[src/rtl/stopwatch_pkg.sv]
// stopwatch_pkg: shared types and default timing constants for the stopwatch front end and counter.
// Latency: n/a (declarations only).
// Backpressure: n/a.
// Contents: key_state_t (key FSM encoding), default cycle counts at CLK_HZ, counter-width helper.
package stopwatch_pkg;

  // Default timing, all expressed in CLOCK_50 cycles.
  localparam int CLK_HZ       = 50_000_000;
  localparam int DEBOUNCE_CYC = 1_000_000;    // 20 ms
  localparam int LONG_CYC     = 100_000_000;  // 2 s
  localparam int TICK_CYC     = 50_000_000;   // 1 Hz

  // Key handling FSM. Encodings are fixed so the state can be probed on a logic analyser.
  typedef enum logic [2:0] {
    IDLE      = 3'd0,
    DEB_PRESS = 3'd1,
    HELD      = 3'd2,
    LONG      = 3'd3,
    DEB_REL   = 3'd4
  } key_state_t;

  // Width of a counter that must reach n-1; never narrower than one bit so
  // degenerate parameter values (n = 1) still yield a legal vector.
  function automatic int cnt_w(input int n);
    return (n > 1) ? $clog2(n) : 1;
  endfunction

endpackage

[src/rtl/stopwatch_key_ctrl_tick_div.sv]
// tick_div: divides CLOCK_50 down to a one-cycle tick every TICK_CYC enabled cycles.
// Latency: first tick TICK_CYC cycles after en rises; tick is registered.
// Backpressure: none; the tick is a free-running strobe while en is held.
// Ports: CLOCK_50 clock; KEY0 sync active-low reset; en count enable (low clears
//        the partial count); restart forces the count back to 0 with no tick; tick output strobe.
module tick_div
  import stopwatch_pkg::*;
#(
  parameter int TICK_CYC = stopwatch_pkg::TICK_CYC
) (
  input  logic CLOCK_50,
  input  logic KEY0,
  input  logic en,
  input  logic restart,
  output logic tick
);

  localparam int TW = cnt_w(TICK_CYC);
  localparam logic [TW-1:0] TICK_MAX = TW'(TICK_CYC - 1);

  logic [TW-1:0] cnt;

  // The count only ever climbs to TICK_MAX and is then returned to 0 in the
  // same cycle the tick is issued, so it can never wrap.
  always_ff @(posedge CLOCK_50) begin
    if (!KEY0) begin
      cnt  <= '0;
      tick <= 1'b0;
    end else if (restart || !en) begin
      // Dropping en (pause) or a restart discards any partial period and
      // swallows a tick that would have been due in this cycle.
      cnt  <= '0;
      tick <= 1'b0;
    end else if (cnt == TICK_MAX) begin
      cnt  <= '0;
      tick <= 1'b1;
    end else begin
      cnt  <= cnt + 1'b1;
      tick <= 1'b0;
    end
  end

endmodule

[src/rtl/stopwatch_key_ctrl.sv]
// stopwatch_key_ctrl: conditions KEY1, classifies short/long presses, drives run and the gated tick.
// Latency: 2-cycle synchronizer, DEBOUNCE_CYC press/release debounce; all outputs registered.
// Backpressure: none; tick/clear/key_pulse are one-cycle strobes the counter must take unconditionally.
// Ports: CLOCK_50 clock; KEY0 synchronous active-low reset; KEY1 raw active-low bouncy key;
//        run level (1 = counting); tick, clear, key_pulse one-cycle strobes, mutually exclusive.
// Build option: STOPWATCH_AUTOSTART_EN -- run resets to 1 and a long-press clear keeps it at 1,
//        restarting the divider from 0; undefined, run resets to 0 and clear forces it to 0.
module stopwatch_key_ctrl
  import stopwatch_pkg::*;
#(
  parameter int DEBOUNCE_CYC = stopwatch_pkg::DEBOUNCE_CYC,
  parameter int LONG_CYC     = stopwatch_pkg::LONG_CYC,
  parameter int TICK_CYC     = stopwatch_pkg::TICK_CYC
) (
  input  logic CLOCK_50,
  input  logic KEY0,
  input  logic KEY1,
  output logic run,
  output logic tick,
  output logic clear,
  output logic key_pulse
);

  localparam int DW = cnt_w(DEBOUNCE_CYC);
  localparam int HW = cnt_w(LONG_CYC);
  localparam logic [DW-1:0] DEB_MAX  = DW'(DEBOUNCE_CYC - 1);
  localparam logic [HW-1:0] HOLD_MAX = HW'(LONG_CYC - 1);

`ifdef STOPWATCH_AUTOSTART_EN
  localparam logic RUN_RST = 1'b1;
`else
  localparam logic RUN_RST = 1'b0;
`endif

  // ---------------------------------------------------------------------------
  // KEY1 synchronizer. Flops reset to 1 (key released) so a key held through
  // reset is seen as a fresh falling edge and has to debounce again.
  // ---------------------------------------------------------------------------
  logic ks_meta;
  logic ks;

  always_ff @(posedge CLOCK_50) begin
    if (!KEY0) begin
      ks_meta <= 1'b1;
      ks      <= 1'b1;
    end else begin
      ks_meta <= KEY1;
      ks      <= ks_meta;
    end
  end

  // ---------------------------------------------------------------------------
  // Press classification FSM. One debounce counter serves both the press and
  // the release debounce since the two phases never overlap.
  // ---------------------------------------------------------------------------
  key_state_t    state;
  key_state_t    state_nxt;
  logic [DW-1:0] deb_cnt;
  logic [DW-1:0] deb_cnt_nxt;
  logic [HW-1:0] hold_cnt;
  logic [HW-1:0] hold_cnt_nxt;
  logic          short_flag;
  logic          short_flag_nxt;
  logic          clear_nxt;
  logic          key_pulse_nxt;
  logic          run_nxt;

  // Counters stop at their terminal value because reaching it always moves
  // the FSM out of the counting state, so no explicit saturation is needed.
  always_comb begin
    state_nxt      = state;
    deb_cnt_nxt    = deb_cnt;
    hold_cnt_nxt   = hold_cnt;
    short_flag_nxt = short_flag;
    clear_nxt      = 1'b0;
    key_pulse_nxt  = 1'b0;

    case (state)
      IDLE: begin
        if (!ks) begin
          state_nxt   = DEB_PRESS;
          deb_cnt_nxt = '0;
        end
      end

      DEB_PRESS: begin
        if (ks) begin
          // Level went back high before it was stable: treat as bounce.
          state_nxt = IDLE;
        end else if (deb_cnt == DEB_MAX) begin
          state_nxt    = HELD;
          hold_cnt_nxt = '0;
        end else begin
          deb_cnt_nxt = deb_cnt + 1'b1;
        end
      end

      HELD: begin
        // A release seen in the same cycle the hold limit is reached still
        // counts as a short press: the key was let go before LONG_CYC elapsed.
        if (ks) begin
          state_nxt      = DEB_REL;
          short_flag_nxt = 1'b1;
          deb_cnt_nxt    = '0;
        end else if (hold_cnt == HOLD_MAX) begin
          state_nxt = LONG;
          clear_nxt = 1'b1;
        end else begin
          hold_cnt_nxt = hold_cnt + 1'b1;
        end
      end

      LONG: begin
        if (ks) begin
          state_nxt      = DEB_REL;
          short_flag_nxt = 1'b0;
          deb_cnt_nxt    = '0;
        end
      end

      DEB_REL: begin
        if (!ks) begin
          // Release bounce: wait for a fresh run of stable-high samples.
          deb_cnt_nxt = '0;
        end else if (deb_cnt == DEB_MAX) begin
          state_nxt     = IDLE;
          key_pulse_nxt = short_flag;
        end else begin
          deb_cnt_nxt = deb_cnt + 1'b1;
        end
      end

      default: begin
        state_nxt = IDLE;
      end
    endcase
  end

  // ---------------------------------------------------------------------------
  // Run state. key_pulse and clear come from different FSM states, so at most
  // one of them can act on run in any cycle.
  // ---------------------------------------------------------------------------
  always_comb begin
    run_nxt = run;
    if (key_pulse_nxt) begin
      run_nxt = ~run;
    end
    if (clear_nxt) begin
`ifdef STOPWATCH_AUTOSTART_EN
      run_nxt = 1'b1;
`else
      run_nxt = 1'b0;
`endif
    end
  end

  always_ff @(posedge CLOCK_50) begin
    if (!KEY0) begin
      state      <= IDLE;
      deb_cnt    <= '0;
      hold_cnt   <= '0;
      short_flag <= 1'b0;
      run        <= RUN_RST;
      clear      <= 1'b0;
      key_pulse  <= 1'b0;
    end else begin
      state      <= state_nxt;
      deb_cnt    <= deb_cnt_nxt;
      hold_cnt   <= hold_cnt_nxt;
      short_flag <= short_flag_nxt;
      run        <= run_nxt;
      clear      <= clear_nxt;
      key_pulse  <= key_pulse_nxt;
    end
  end

  // ---------------------------------------------------------------------------
  // Tick divider. It counts only across cycles where run is high now and stays
  // high next, so:
  //  - the cycle run rises holds the divider at 0 (first tick TICK_CYC later);
  //  - a toggle-off cycle clears it and suppresses a tick due in that cycle.
  // A clear restarts it, which also keeps tick and clear from coinciding.
  // ---------------------------------------------------------------------------
  logic div_en;

  assign div_en = run & run_nxt;

  tick_div #(
    .TICK_CYC (TICK_CYC)
  ) u_tick_div (
    .CLOCK_50 (CLOCK_50),
    .KEY0     (KEY0),
    .en       (div_en),
    .restart  (clear_nxt),
    .tick     (tick)
  );

endmodule

[config.mk]
export PLATFORM = ihp-sg13g2
export DESIGN_NAME = stopwatch_key_ctrl
export DESIGN_NICKNAME = d
export VERILOG_FILES = /design/src/rtl/stopwatch_pkg.sv /design/src/rtl/stopwatch_key_ctrl_tick_div.sv /design/src/rtl/stopwatch_key_ctrl.sv
export SDC_FILE = /design/constraint.sdc
export NUM_CORES = 1
export LEC_CHECK = 0
export BUFFER_PORTS_ARGS = -buffer_cell sg13g2_buf_2
export CAP_MARGIN = 20
export CORE_UTILIZATION = 55
export CTS_BUF_LIST = sg13g2_buf_16
export CTS_CLUSTER_SIZE = 5
export DETAILED_ROUTE_END_ITERATION = 12
export PLACE_DENSITY = 0.74
export SETUP_SLACK_MARGIN = 0.3
export SYNTH_ARGS = -nofsm -noshare
export SYNTH_HDL_FRONTEND = slang
export SYNTH_SLANG_ARGS = --single-unit
[constraint.sdc]
create_clock -name CLOCK_50 -period 4.04 [get_ports CLOCK_50]
set_input_delay 0.202 -clock CLOCK_50 [delete_from_list [all_inputs] [get_ports CLOCK_50]]
set_output_delay 0.202 -clock CLOCK_50 [all_outputs]
set_load 0.005 [all_outputs]
==> metrics.log, run 1 <==
[metrics] critical path launch point type: flip-flop
[metrics] number of nets in the finished design: just over 600
[metrics] Clk Latency, worst-skew pair: 0.21 ns
[metrics] Post-Syn Instances: 507
[metrics] setup TNS: 0 ns
[metrics] slew at the pin with the worst max-slew slack: roughly 0.43 ns
[metrics] Die Y: 158 um
[metrics] overall power: 2.02 mW
[metrics] violated checks: fanout limit
[metrics] clock sink count: 83
[metrics] CTS tree: built
[metrics] area of all sequential standard cells: between 0.004 and 0.005 mm2
[metrics] number of global-route vias before repair: between 3,000 and 4,000
[metrics] commonest cells in the netlist: dfrbpq_1 (83), nor2_1 (51), nand2_1 (36)
[metrics] slowest stage cell on the critical path: nand4_1
[metrics] share of the core filled with cells: 0.648
[metrics] Final Routed Wirelength: 12,200 um
[metrics] CP Class: flip-flop to flip-flop
[metrics] overflow left after global routing: 0
[metrics] via count: between 3,000 and 4,000
[metrics] Top FF cell, synth: dfrbpq_1
[metrics] first-pass iteration count of the detailed router: 4
[metrics] setup repair after global routing missed its margin: false
[metrics] number of synthesis warnings: 1
[metrics] overall track demand over capacity in global routing: 0.0721
[metrics] growth of design area from synthesis to finish: 15.7%
[metrics] post-route ant nets: 0
[metrics] CTS H-Tree Depth: 4
[metrics] total count of max-transition violations in the final report: 0
[metrics] power density of the placed cells: 212 mW/mm2
[metrics] crit path cell chain: and3_1 > nand3_1 > nor3_2 > nand4_1 > nand4_1 > buf_1 > buf_1 > nor2_2
[metrics] R2R setup slack: between 1.5 and 2 ns
[metrics] footprint of the multi-input gates: ~0.0038 mm2
[metrics] Max FO, Critical Path: 7
[metrics] cells on worst reg2reg path: 8
[metrics] WP data required: 4.13 ns
[metrics] time the worst path needs with I/O delays and setup: between 2 and 2.5 ns
[metrics] Worst Skew: roughly 0.0075 ns
[metrics] final weighted congestion of routability-driven global placement: ~0.45
[metrics] root buf cell: buf_16
[metrics] MaxCap Viol Count: 0
[metrics] post-route fraction of the period consumed by the critical path: 0.511
[metrics] Clock Tree Buf Depth: 2
[metrics] Cell Area, Synth: about 0.0083 mm2
[metrics] area fraction of the dominant cell type after synthesis: 0.492
[metrics] count of filler cells inserted in the layout: 737
[metrics] die footprint: about 0.025 mm2
[metrics] n_diodes: 0
[metrics] unique cell type count in the Yosys netlist: 34
[metrics] CTS clk-pin slew, worst paths: around 0.02 ns
[metrics] via-per-instance ratio: roughly 5.8
[metrics] class of the worst hold path: primary input to flip-flop
[metrics] kind of capture point of the worst setup path: flip-flop
[metrics] relative max-transition margin: 0.830
[metrics] initial standard-cell utilization of the core: 0.560
[metrics] Max rail drop VDD: ~2.8 mV
[metrics] number of buffers added by the clock tree synthesis step: 17
[metrics] Setup-failing EPs final: 0
[metrics] antenna violations before repair: 0
[metrics] register bit total from synthesis: just over 80
[metrics] Tapcells: 0
[metrics] core area: between 0.01 and 0.015 mm2
[metrics] Peak Freq: between 400 and 500 MHz
[metrics] number of buffers inserted by hold repair at cts: 0
[metrics] longest individual stage delay on the worst path: around 0.32 ns
[metrics] layout cell share with drive strength beyond 1: 0.0783
[metrics] setup repair bufs after CTS: 0
[metrics] detailed-placement wirelength estimate: between 9000 and 10,000 um
[metrics] synth top area cells: dfrbpq_1 (49%), xor2_1 (4.9%), nor2_1 (4.5%)
[metrics] number of design rule violations left after detail routing: 0
[metrics] outcome: finished, violations left
[metrics] port bufs: 6
[metrics] worst reg2reg startpoint: deb_cnt[0]$_SDFFE_PN0P_
[metrics] sequential area share after synthesis: 0.492
[metrics] overall die width: ~160 um
[metrics] First DRT Iteration DRCs: 279
[metrics] endpoint of the worst setup timing path: u_tick_div.cnt[13]$_SDFF_PP0_
[metrics] Worst Setup SP: deb_cnt[0]$_SDFFE_PN0P_
[metrics] number of endpoints with negative hold slack in the final report: 0
[metrics] most instantiated library cell after synthesis: dfrbpq_1
[metrics] leakage component of the power: approximately 370 nW
[metrics] total I/O pin count: 7
[metrics] Mean Syn Cell Area: about 16 um2
[metrics] Resized cells post-CTS: 0
[metrics] number of rows in the core area: 32
[metrics] wire length of the first global-routing pass: approximately 21,000 um
[metrics] Worst EP arrival: 2.16 ns
[metrics] largest net degree at the start of global routing: 17
[metrics] routed wirelength normalized by instance count: around 20 um
[metrics] pins over their fanout limit: 1
[metrics] post-synthesis cell type with the largest combined area: dfrbpq_1
[metrics] R2R Path End: u_tick_div.cnt[13]$_SDFF_PP0_
report_power, final:
| group | internal, mW | switching, mW | total [mW] |
|---|---|---|---|
| clock network | 0.616 | 0.268 | 0.885 |
| registers | 1.11 | 0.000353 | 1.11 |
| logic | 0.00465 | 0.0209 | 0.0256 |
registers in the layout, indices dropped and copies added (netlist names):
name and count:
hold_cnt 27, u_tick_div.cnt 26, deb_cnt 20, state 3, clear 1, key_pulse 1, ks 1, ks_meta 1
run 1, short_flag 1, u_tick_div.tick 1
logic make-up after synthesis:
group,after synthesis,share of synthesized area
DFF,83,0.492
and+or+nand+nor,257,0.293
muxes,3,0.00659
other,1,0.000879
xor gates and xnor gates,40,0.0703
buffers and inverters,49,0.0523
AOI/OAI and AO/OA,74,0.0845
per-layer routing:
layer / part of all wire / track usage / wire [um]
Metal3: 0.41 / 0.105 / 5050
Metal4: 0.028 / 0.000736 / 344
Metal5: 0 / 0 / 0
Metal2: 0.56 / 0.192 / 6850
placed cells by master, fill, tap and decap left out, types with 4 or more instances in the layout:
master	count
nor2_1	51
tiehi	83
nor2b_1	8
a21oi_1	31
nand4_1	29
xnor2_1	12
nand2_1	36
dfrbpq_1	83
o21ai_1	35
nand2b_1	8
nor2_2	20
and3_1	7
buf_2	6
nor4_1	7
and4_1	8
nand3b_1	4
buf_16	17
nand3_1	32
or3_1	8
xor2_1	28
buf_1	18
and2_1	18
inv_1	32
nor3_1	14
through the flow:
step	worst slack, ns	instance area, um2	hold WS (ns)	cells
floorplan	2.58	8860	0.253	589
global placement	2.17	8710	0.257	583
detailed placement	2.02	8710	0.265	583
CTS	1.97	9550	0.140	613
global route	1.78	9550	0.142	613
finish	1.97	9550	0.154	613
worst min path at each step:
stage	start	end	slack, ns	cells past startpoint
final	KEY1	ks_meta$_SDFF_PN1_	0.15	2
after global routing	KEY1	ks_meta$_SDFF_PN1_	0.14	2
after CTS	KEY1	ks_meta$_SDFF_PN1_	0.14	2
after detailed placement	ks_meta$_SDFF_PN1_	ks$_SDFF_PN1_	0.26	1
after global placement	ks_meta$_SDFF_PN1_	ks$_SDFF_PN1_	0.26	1
after floorplan	ks_meta$_SDFF_PN1_	ks$_SDFF_PN1_	0.25	1
cell type report:
cell class | count | area share
clock buffers | 17 | 0.0807
repair buffers | 24 | 0.0194
flip-flops and latches | 83 | 0.426
multi-input cells | 374 | 0.393
clock inverters | 13 | 0.00741
inverters | 19 | 0.0108
tie cells | 83 | 0.0630
worst max-delay path: cells and delay by family, from the launching register on:
family	cells	cell delay, ns
buf+inv	2	0.46
flops	1	0.23
simple gates	6	1.27
Note: power is estimated with default switching activity, not from simulation.
==> run 2: changes to the inputs <==
- ABC_AREA: unset -> 1
- clock period: 4.04 -> 2.09 ns (I/O delays scaled with it)
==> metrics.log, run 2 <==
[metrics] outcome: finished, violations left (unchanged)
[metrics] violated checks: fanout limit (unchanged)
[metrics] detailed-placement wirelength estimate: 8830 um (was 9070 um)
[metrics] total count of max-transition violations in the final report: 0 (unchanged)
[metrics] main combinational cell family by area after synthesis: simple AND/OR/NAND/NOR gates (unchanged)
[metrics] R2R Path End: deb_cnt[3]$_SDFFE_PN0P_ (was u_tick_div.cnt[13]$_SDFF_PP0_)
[metrics] CTS clk-pin slew, worst paths: 0.02 ns (about the same)
[metrics] port bufs: 6 (unchanged)
[metrics] Worst Skew: 0.0135 ns (was 0.00752 ns)
[metrics] Max FO, Critical Path: 5 (was 7)
[metrics] Setup-failing EPs final: 0 (unchanged)
[metrics] setup repair after global routing missed its margin: true (was false)
[metrics] number of rows in the core area: 31 (was 32)
[metrics] layout cell share with drive strength beyond 1: 0.158 (was 0.0783)
[metrics] Cell Area, Synth: 0.00775 mm2 (was 0.00826 mm2)
[metrics] compound-gate portion of the synthesized area: 0.0756 (was 0.0845)
[metrics] power density of the placed cells: 412 mW/mm2 (was 212 mW/mm2)
[metrics] slowest stage cell on the critical path: dfrbpq_2 (was nand4_1)
[metrics] sequential area share after synthesis: 0.524 (was 0.492)
[metrics] pins over their fanout limit: 1 (unchanged)
[metrics] Hold Path Stages: 2 (unchanged)
[metrics] first-pass iteration count of the detailed router: 5 (was 4)
[metrics] leakage component of the power: 294 nW (was 371 nW)
[metrics] Die Y: 154 um (was 158 um)
[metrics] number of buffers inserted by hold repair at cts: 0 (unchanged)
[metrics] CP Class: flip-flop to flip-flop (unchanged)
[metrics] register bit total from synthesis: 83 (unchanged)
[metrics] growth of design area from synthesis to finish: 30.5% (was 15.7%)
[metrics] commonest cells in the netlist: dfrbpq_1 (83), nor2_1 (77), inv_1 (67) (was dfrbpq_1 (83), nor2_1 (51), nand2_1 (36))
[metrics] n_diodes: 0 (unchanged)
[metrics] Clk Latency, worst-skew pair: 0.22 ns (was 0.21 ns)
[metrics] time the worst path needs with I/O delays and setup: 1.88 ns (was 2.07 ns)
[metrics] unique cell type count in the Yosys netlist: 31 (was 34)
[metrics] CP most frequent cell: buf_1
[metrics] area of all sequential standard cells: 0.00408 mm2 (was 0.00407 mm2)
[metrics] area fraction of the dominant cell type after synthesis: 0.524 (was 0.492)
[metrics] multiplexer share of the synthesized area: 0 (was 0.00659)
[metrics] Hold Path End: ks_meta$_SDFF_PN1_ (unchanged)
[metrics] number of nets in the finished design: 701 (was 605)
[metrics] root buf cell: buf_16 (unchanged)
[metrics] Final Instance Area: 0.0101 mm2 (was 0.00955 mm2)
[metrics] R2R setup slack: 0.21 ns (was 1.97 ns)
[metrics] post-detailed-placement cell area: 0.00838 mm2 (was 0.00871 mm2)
[metrics] MaxCap Viol Count: 0 (unchanged)
[metrics] slew at the pin with the worst max-slew slack: 0.568 ns (was 0.427 ns)
[metrics] worst path buffer plus inverter count: 17 (was 2)
[metrics] most common cell after layout, fill and taps aside: tiehi
[metrics] die footprint: 0.0236 mm2 (was 0.0248 mm2)
[metrics] CTS H-Tree Depth: 4 (unchanged)
[metrics] number of design rule violations left after detail routing: 0 (unchanged)
[metrics] most instantiated library cell after synthesis: dfrbpq_1 (unchanged)
[metrics] routed wirelength normalized by instance count: 19.4 um (was 20.0 um)
[metrics] via-per-instance ratio: 5.72 (was 5.78)
[metrics] core area: 0.0138 mm2 (was 0.0147 mm2)
[metrics] largest registers: hold_cnt (27), u_tick_div.cnt (26), deb_cnt (20) (unchanged)
[metrics] clock sink count: 83 (unchanged)
[metrics] post-route ant nets: 0 (unchanged)
[metrics] Max rail drop VDD: 6.27 mV (was 2.76 mV)
[metrics] footprint of the multi-input gates: 0.00342 mm2 (was 0.00376 mm2)
[metrics] Mean Syn Cell Area: 14.9 um2 (was 16.3 um2)
[metrics] overflow left after global routing: 0 (unchanged)
[metrics] overall track demand over capacity in global routing: 0.0734 (was 0.0721)
[metrics] class of the worst hold path: primary input to flip-flop (unchanged)
[metrics] Final Routed Wirelength: 13,800 um (was 12,200 um)
[metrics] Largest Register: hold_cnt (unchanged)
[metrics] relative max-transition margin: 0.774 (was 0.830)
[metrics] First DRT Iteration DRCs: 329 (was 279)
[metrics] number of buffers added by the clock tree synthesis step: 17 (unchanged)
[metrics] Worst EP arrival: 1.97 ns (was 2.16 ns)
[metrics] total I/O pin count: 7 (unchanged)
[metrics] cells on worst reg2reg path: 21 (was 8)
[metrics] antenna violations before repair: 0 (unchanged)
[metrics] family with the most delay on the worst path: buffers and inverters (was simple AND/OR/NAND/NOR gates)
[metrics] count of filler cells inserted in the layout: 608 (was 737)
[metrics] critical path launch point type: flip-flop (unchanged)
[metrics] Tapcells: 0 (unchanged)
[metrics] launch instance of the worst min-delay path: KEY1 (unchanged)
[metrics] Clock Tree Buf Depth: 2 (unchanged)
[metrics] synth top area cells: dfrbpq_1 (52%), nor2_1 (7.2%), nor3_1 (6.4%) (was dfrbpq_1 (49%), xor2_1 (4.9%), nor2_1 (4.5%))
[metrics] Post-Syn Instances: 521 (was 507)
[metrics] number of endpoints with negative hold slack in the final report: 0 (unchanged)
[metrics] setup TNS: 0 ns (unchanged)
[metrics] number of flip-flops under the largest register name: 27 (unchanged)
[metrics] CTS tree: built (unchanged)
[metrics] worst reg2reg startpoint: deb_cnt[0]$_SDFFE_PN0P_ (unchanged)
[metrics] number of global-route vias before repair: 3,643 (was 3,521)
[metrics] Peak Freq: 533 MHz (was 484 MHz)
[metrics] via count: 4,055 (was 3,543)
[metrics] largest net degree at the start of global routing: 17 (unchanged)
[metrics] post-route fraction of the period consumed by the critical path: 0.898 (was 0.511)
[metrics] post-synthesis share of cell area spent on xor and xnor gates: 0.00936 (was 0.0703)
[metrics] kind of capture point of the worst setup path: flip-flop (unchanged)
[metrics] Top FF cell, synth: dfrbpq_1 (unchanged)
[metrics] post-synthesis cell type with the largest combined area: dfrbpq_1 (unchanged)
[metrics] initial standard-cell utilization of the core: 0.560 (about the same)
[metrics] crit path cell chain: nand3_1 > buf_1 > buf_1 > buf_1 > buf_1 > buf_1 > buf_1 > buf_1 > buf_1 > buf_1 > buf_1 > buf_1 > buf_1 > buf_1 > buf_1 > buf_1 > buf_1 > buf_2 > xnor2_1 > o21ai_1 > a21oi_1 (was and3_1 > nand3_1 > nor3_2 > nand4_1 > nand4_1 > buf_1 > buf_1 > nor2_2)
[metrics] number of synthesis warnings: 1 (unchanged)
[metrics] commonest non-fill, non-tap cells in the layout: tiehi (83), inv_1 (79), dfrbpq_1 (75) (was dfrbpq_1 (83), tiehi (83), nor2_1 (51))
[metrics] longest individual stage delay on the worst path: 0.20 ns (was 0.32 ns)
[metrics] WP data required: 2.18 ns (was 4.13 ns)
[metrics] final weighted congestion of routability-driven global placement: 0.449 (was 0.447)
[metrics] overall die width: 154 um (was 158 um)
[metrics] wire length of the first global-routing pass: 20,700 um (was 20,800 um)
[metrics] basic-gate share of the synthesized area counting and, or, nand and nor cells: 0.324 (was 0.293)
-- run 2: changes by cell type in the layout (fill, tap and decap cells not counted), sizes merged, moves of 9 or more --
| cell | previous run | this run |
|---|---|---|
| buf | 41 | 107 |
| inv | 32 | 82 |
| nor3 | 17 | 60 |
| xor2 | 28 | 1 |
| nand2 | 36 | 61 |
| nand4 | 29 | 15 |
| and2 | 18 | 5 |
| o21ai | 35 | 23 |
| nor2 | 71 | 82 |
| nand3 | 32 | 23 |
| nor2b | 8 | 17 |
-- run 2: cell type report --
cell class              instances  share of cell area
repair buffers                 90              0.0773
clock inverters                13             0.00699
inverters                      69              0.0384
multi-input cells             354               0.338
flip-flops and latches         83               0.403
tie cells                      83              0.0595
clock buffers                  17              0.0762
-- run 2: kinds of logic (layout without fill, tap and decap cells) --
group | count (synthesis) | after routing
AND/OR/NAND/NOR | 288 | 288
flip-flops | 83 | 83
buffers and inverters | 83 | 189
AO/OA/AOI/OAI | 61 | 61
XOR/XNOR | 5 | 5
other | 1 | 83
-- run 2: worst max-delay path by stage --
stage	cells after the start	startpoint	slack, ns	endpoint
floorplan	12	u_tick_div.cnt[0]$_SDFF_PP0_	0.53	u_tick_div.cnt[20]$_SDFF_PP0_
global placement	15	deb_cnt[0]$_SDFFE_PN0P_	0.25	u_tick_div.cnt[13]$_SDFF_PP0_
detailed placement	14	deb_cnt[6]$_SDFFE_PN0P_	0.12	u_tick_div.cnt[16]$_SDFF_PP0_
CTS	13	hold_cnt[1]$_SDFFE_PN0P_	0.30	hold_cnt[25]$_SDFFE_PN0P_
global route	21	deb_cnt[0]$_SDFFE_PN0P_	0.08	deb_cnt[3]$_SDFFE_PN0P_
finish	21	deb_cnt[0]$_SDFFE_PN0P_	0.21	deb_cnt[3]$_SDFFE_PN0P_
-- run 2: per-stage QoR --
step                power, mW   util  setup WS [ns]  hold slack (ns)  instances
floorplan                2.40      -          0.531            0.201        603
global placement         2.43  0.605          0.251            0.268        609
detailed placement       2.44  0.605          0.118            0.276        609
CTS                      4.16  0.680          0.300           0.0516        664
global route             4.28  0.731         0.0751           0.0676        709
finish                   4.17  0.731          0.214           0.0627        709
-- run 2: routing by layer --
layer / share of wire / up-vias / track usage / routed length [um]
Metal1: - / 2063 / - / -
Metal2: 0.56 / 1788 / 0.205 / 7730
Metal3: 0.36 / 204 / 0.101 / 4990
Metal4: 0.075 / 0 / 0.000388 / 1040
Metal5: 0 / - / 0 / 0
-- run 2: power breakdown --
group          total (mW)  switching [mW]  internal [mW]
sequential           2.23          0.0294           2.20
combinational       0.235           0.171         0.0643
clock                1.71           0.515           1.19
total                4.17           0.715           3.45
-- run 2: what timing repair did --
item                                   CTS  global route
pin swaps                                6            29
resized for setup                        6            70
setup endpoints to repair               38            65
cloned                                   0             0
setup buffers                           25            45
endpoints found under the hold margin    0             0
==> run 3: changes to the inputs <==
- ABC_AREA: 1 -> unset
- CELL_PAD_IN_SITES_DETAIL_PLACEMENT: unset -> 1
- CELL_PAD_IN_SITES_GLOBAL_PLACEMENT: unset -> 1
- CORE_UTILIZATION: 55 -> 51
- PLACE_DENSITY: 0.74 -> unset
- PLACE_DENSITY_LB_ADDON: unset -> 0.1
==> metrics.log, run 3 (synthesis gave the netlist of run 1 again) <==
[metrics] outcome: finished, violations left (unchanged)
[metrics] violated checks: fanout limit (unchanged)
[metrics] setup TNS: 0 ns (unchanged)
[metrics] via count: 3,688 (was 4,055)
[metrics] Worst EP arrival: 1.77 ns (was 1.97 ns)
[metrics] antenna violations before repair: 0 (unchanged)
[metrics] number of nets in the finished design: 617 (was 701)
[metrics] number of design rule violations left after detail routing: 0 (unchanged)
[metrics] time the worst path needs with I/O delays and setup: 1.68 ns (was 1.88 ns)
[metrics] CP Class: flip-flop to flip-flop (unchanged)
[metrics] Largest Register: hold_cnt (unchanged)
[metrics] post-route fraction of the period consumed by the critical path: 0.802 (was 0.898)
[metrics] core area: 0.0158 mm2 (was 0.0138 mm2)
[metrics] setup ws final: 0.414 ns (was 0.214 ns)
[metrics] largest registers: hold_cnt (27), u_tick_div.cnt (26), deb_cnt (20) (unchanged)
[metrics] pins over their fanout limit: 1 (unchanged)
[metrics] via-per-instance ratio: 5.90 (was 5.72)
[metrics] critical path launch point type: flip-flop (unchanged)
[metrics] total I/O pin count: 7 (unchanged)
[metrics] CTS tree: built (unchanged)
[metrics] number of rows in the core area: 33 (was 31)
[metrics] number of global-route vias before repair: 3,757 (was 3,643)
[metrics] setup repair after global routing missed its margin: false (was true)
[metrics] Setup-failing EPs final: 0 (unchanged)
[metrics] MaxCap Viol Count: 0 (unchanged)
[metrics] CTS H-Tree Depth: 4 (unchanged)
[metrics] Clk Latency, worst-skew pair: 0.21 ns (was 0.22 ns)
[metrics] Tapcells: 0 (unchanged)
[metrics] number of flip-flops under the largest register name: 27 (unchanged)
[metrics] Resized cells post-CTS: 0 (was 6)
[metrics] clock sink count: 83 (unchanged)
[metrics] cells on worst reg2reg path: 8 (was 21)
[metrics] n_diodes: 0 (unchanged)
[metrics] First DRT Iteration DRCs: 193 (was 329)
[metrics] routed wirelength normalized by instance count: 22.3 um (was 19.4 um)
[metrics] slew at the pin with the worst max-slew slack: 0.409 ns (was 0.568 ns)
[metrics] overall track demand over capacity in global routing: 0.0755 (was 0.0734)
[metrics] relative max-transition margin: 0.837 (was 0.774)
[metrics] overflow left after global routing: 0 (unchanged)
[metrics] total count of max-transition violations in the final report: 0 (unchanged)
[metrics] first-pass iteration count of the detailed router: 4 (was 5)
[metrics] number of buffers added by the clock tree synthesis step: 17 (unchanged)
[metrics] Clock Tree Buf Depth: 2 (unchanged)
[metrics] growth of design area from synthesis to finish: 17.2% (was 30.5%)
[metrics] class of the worst hold path: primary input to flip-flop (unchanged)
[metrics] die footprint: 0.0263 mm2 (was 0.0236 mm2)
[metrics] WP data required: 2.18 ns (about the same)
[metrics] root buf cell: buf_16 (unchanged)
[metrics] final weighted congestion of routability-driven global placement: 0.457 (was 0.449)
[metrics] Max FO, Critical Path: 8 (was 5)
[metrics] CTS clk-pin slew, worst paths: 0.02 ns (about the same)
[metrics] Max rail drop VDD: 6.25 mV (was 6.27 mV)
[metrics] Final Routed Wirelength: 14,000 um (was 13,800 um)
[metrics] Peak Freq: 597 MHz (was 533 MHz)
[metrics] Hold Path Stages: 2 (unchanged)
[metrics] count of filler cells inserted in the layout: 1,061 (was 608)
[metrics] wire length of the first global-routing pass: 23,100 um (was 20,700 um)
[metrics] post-route ant nets: 0 (unchanged)
[metrics] port bufs: 6 (unchanged)
[metrics] commonest non-fill, non-tap cells in the layout: dfrbpq_1 (83), tiehi (83), nor2_1 (51) (was tiehi (83), inv_1 (79), dfrbpq_1 (75))
[metrics] Die Y: 162 um (was 154 um)
[metrics] largest net degree at the start of global routing: 17 (unchanged)
[metrics] leakage component of the power: 359 nW (was 294 nW)
[metrics] kind of capture point of the worst setup path: flip-flop (unchanged)
[metrics] Worst Skew: 0.00514 ns (was 0.0135 ns)
[metrics] Place WS: 0.282 ns (was 0.118 ns)
[metrics] share of the core filled with cells: 0.612 (was 0.731)
[metrics] detailed-placement wirelength estimate: 10,100 um (was 8830 um)
[metrics] power density of the placed cells: 405 mW/mm2 (was 412 mW/mm2)
[metrics] overall die width: 162 um (was 154 um)
[metrics] initial standard-cell utilization of the core: 0.523 (was 0.560)
[metrics] layout cell share with drive strength beyond 1: 0.0864 (was 0.158)
[metrics] number of endpoints with negative hold slack in the final report: 0 (unchanged)
-- run 3: changes by cell type in the layout (fill, tap and decap cells not counted), sizes merged, moves of 9 or more --
| cell | change |
|---|---|
| nand2 | -25 |
| and2 | +13 |
| inv | -50 |
| nor3 | -43 |
| xor2 | +27 |
| buf | -54 |
| nand4 | +14 |
| nor2 | -11 |
| nand3 | +9 |
| nor2b | -9 |
| o21ai | +12 |
-- run 3: path summary, 6_finish.rpt --
| kind | startpoint | slack, ns | to |
|---|---|---|---|
| max | hold_cnt[0]$_SDFFE_PN0P_ | 0.41 | u_tick_div.cnt[12]$_SDFF_PP0_ |
| min | KEY1 | 0.06 | ks_meta$_SDFF_PN1_ |
| max reg2reg | hold_cnt[0]$_SDFFE_PN0P_ | 0.41 | u_tick_div.cnt[12]$_SDFF_PP0_ |
| min reg2reg | ks_meta$_SDFF_PN1_ | 0.27 | ks$_SDFF_PN1_ |
-- run 3: layout make-up --
| cell class | instances | area (um2) | share of cell area |
|---|---|---|---|
| clock buffer | 17 | 771 | 0.0797 |
| sequential | 83 | 4070 | 0.420 |
| timing repair buffer | 36 | 308 | 0.0319 |
| multi-input combinational | 374 | 3760 | 0.388 |
| tie | 83 | 602 | 0.0622 |
| clock inverter | 13 | 70.8 | 0.00731 |
| inverter | 19 | 103 | 0.0107 |
-- run 3: report_power, final --
part           switching, mW  internal (mW)
combinational         0.0422        0.00913
sequential          0.000697           2.15
clock                  0.527           1.19
total                  0.570           3.35
-- run 3: what timing repair did --
action	in CTS	in global routing
setup endpoints to repair	5	38
pin swaps	1	4
setup buffers	3	8
hold buffers	0	0
-- run 3: critical path: stages (launching register included) --
cell and delay, ns:
dfrbpq_1 0.23, nand3_1 0.26, nor4_1 0.32, and3_1 0.21, nand2_1 0.12, nand4_1 0.10, buf_8 0.11, buf_1 0.15
nor2_2 0.06
-- run 3: per-stage QoR --
step	instances	cell area (um2)	power [mW]	hold slack [ns]
floorplan	589	8860	2.21	0.201
global placement	584	8720	2.22	0.261
detailed placement	584	8720	2.22	0.263
CTS	617	9590	3.95	0.0367
global route	625	9680	4.03	0.0487
finish	625	9680	3.92	0.0563
-- run 3: routing by layer --
metal,share of wire,global-route usage,vias up,wire [um]
Metal4,0.022,0,2,301
Metal3,0.41,0.111,53,5720
Metal1,-,-,1959,-
Metal2,0.57,0.201,1674,7940
Metal5,0.00050,0,-,7
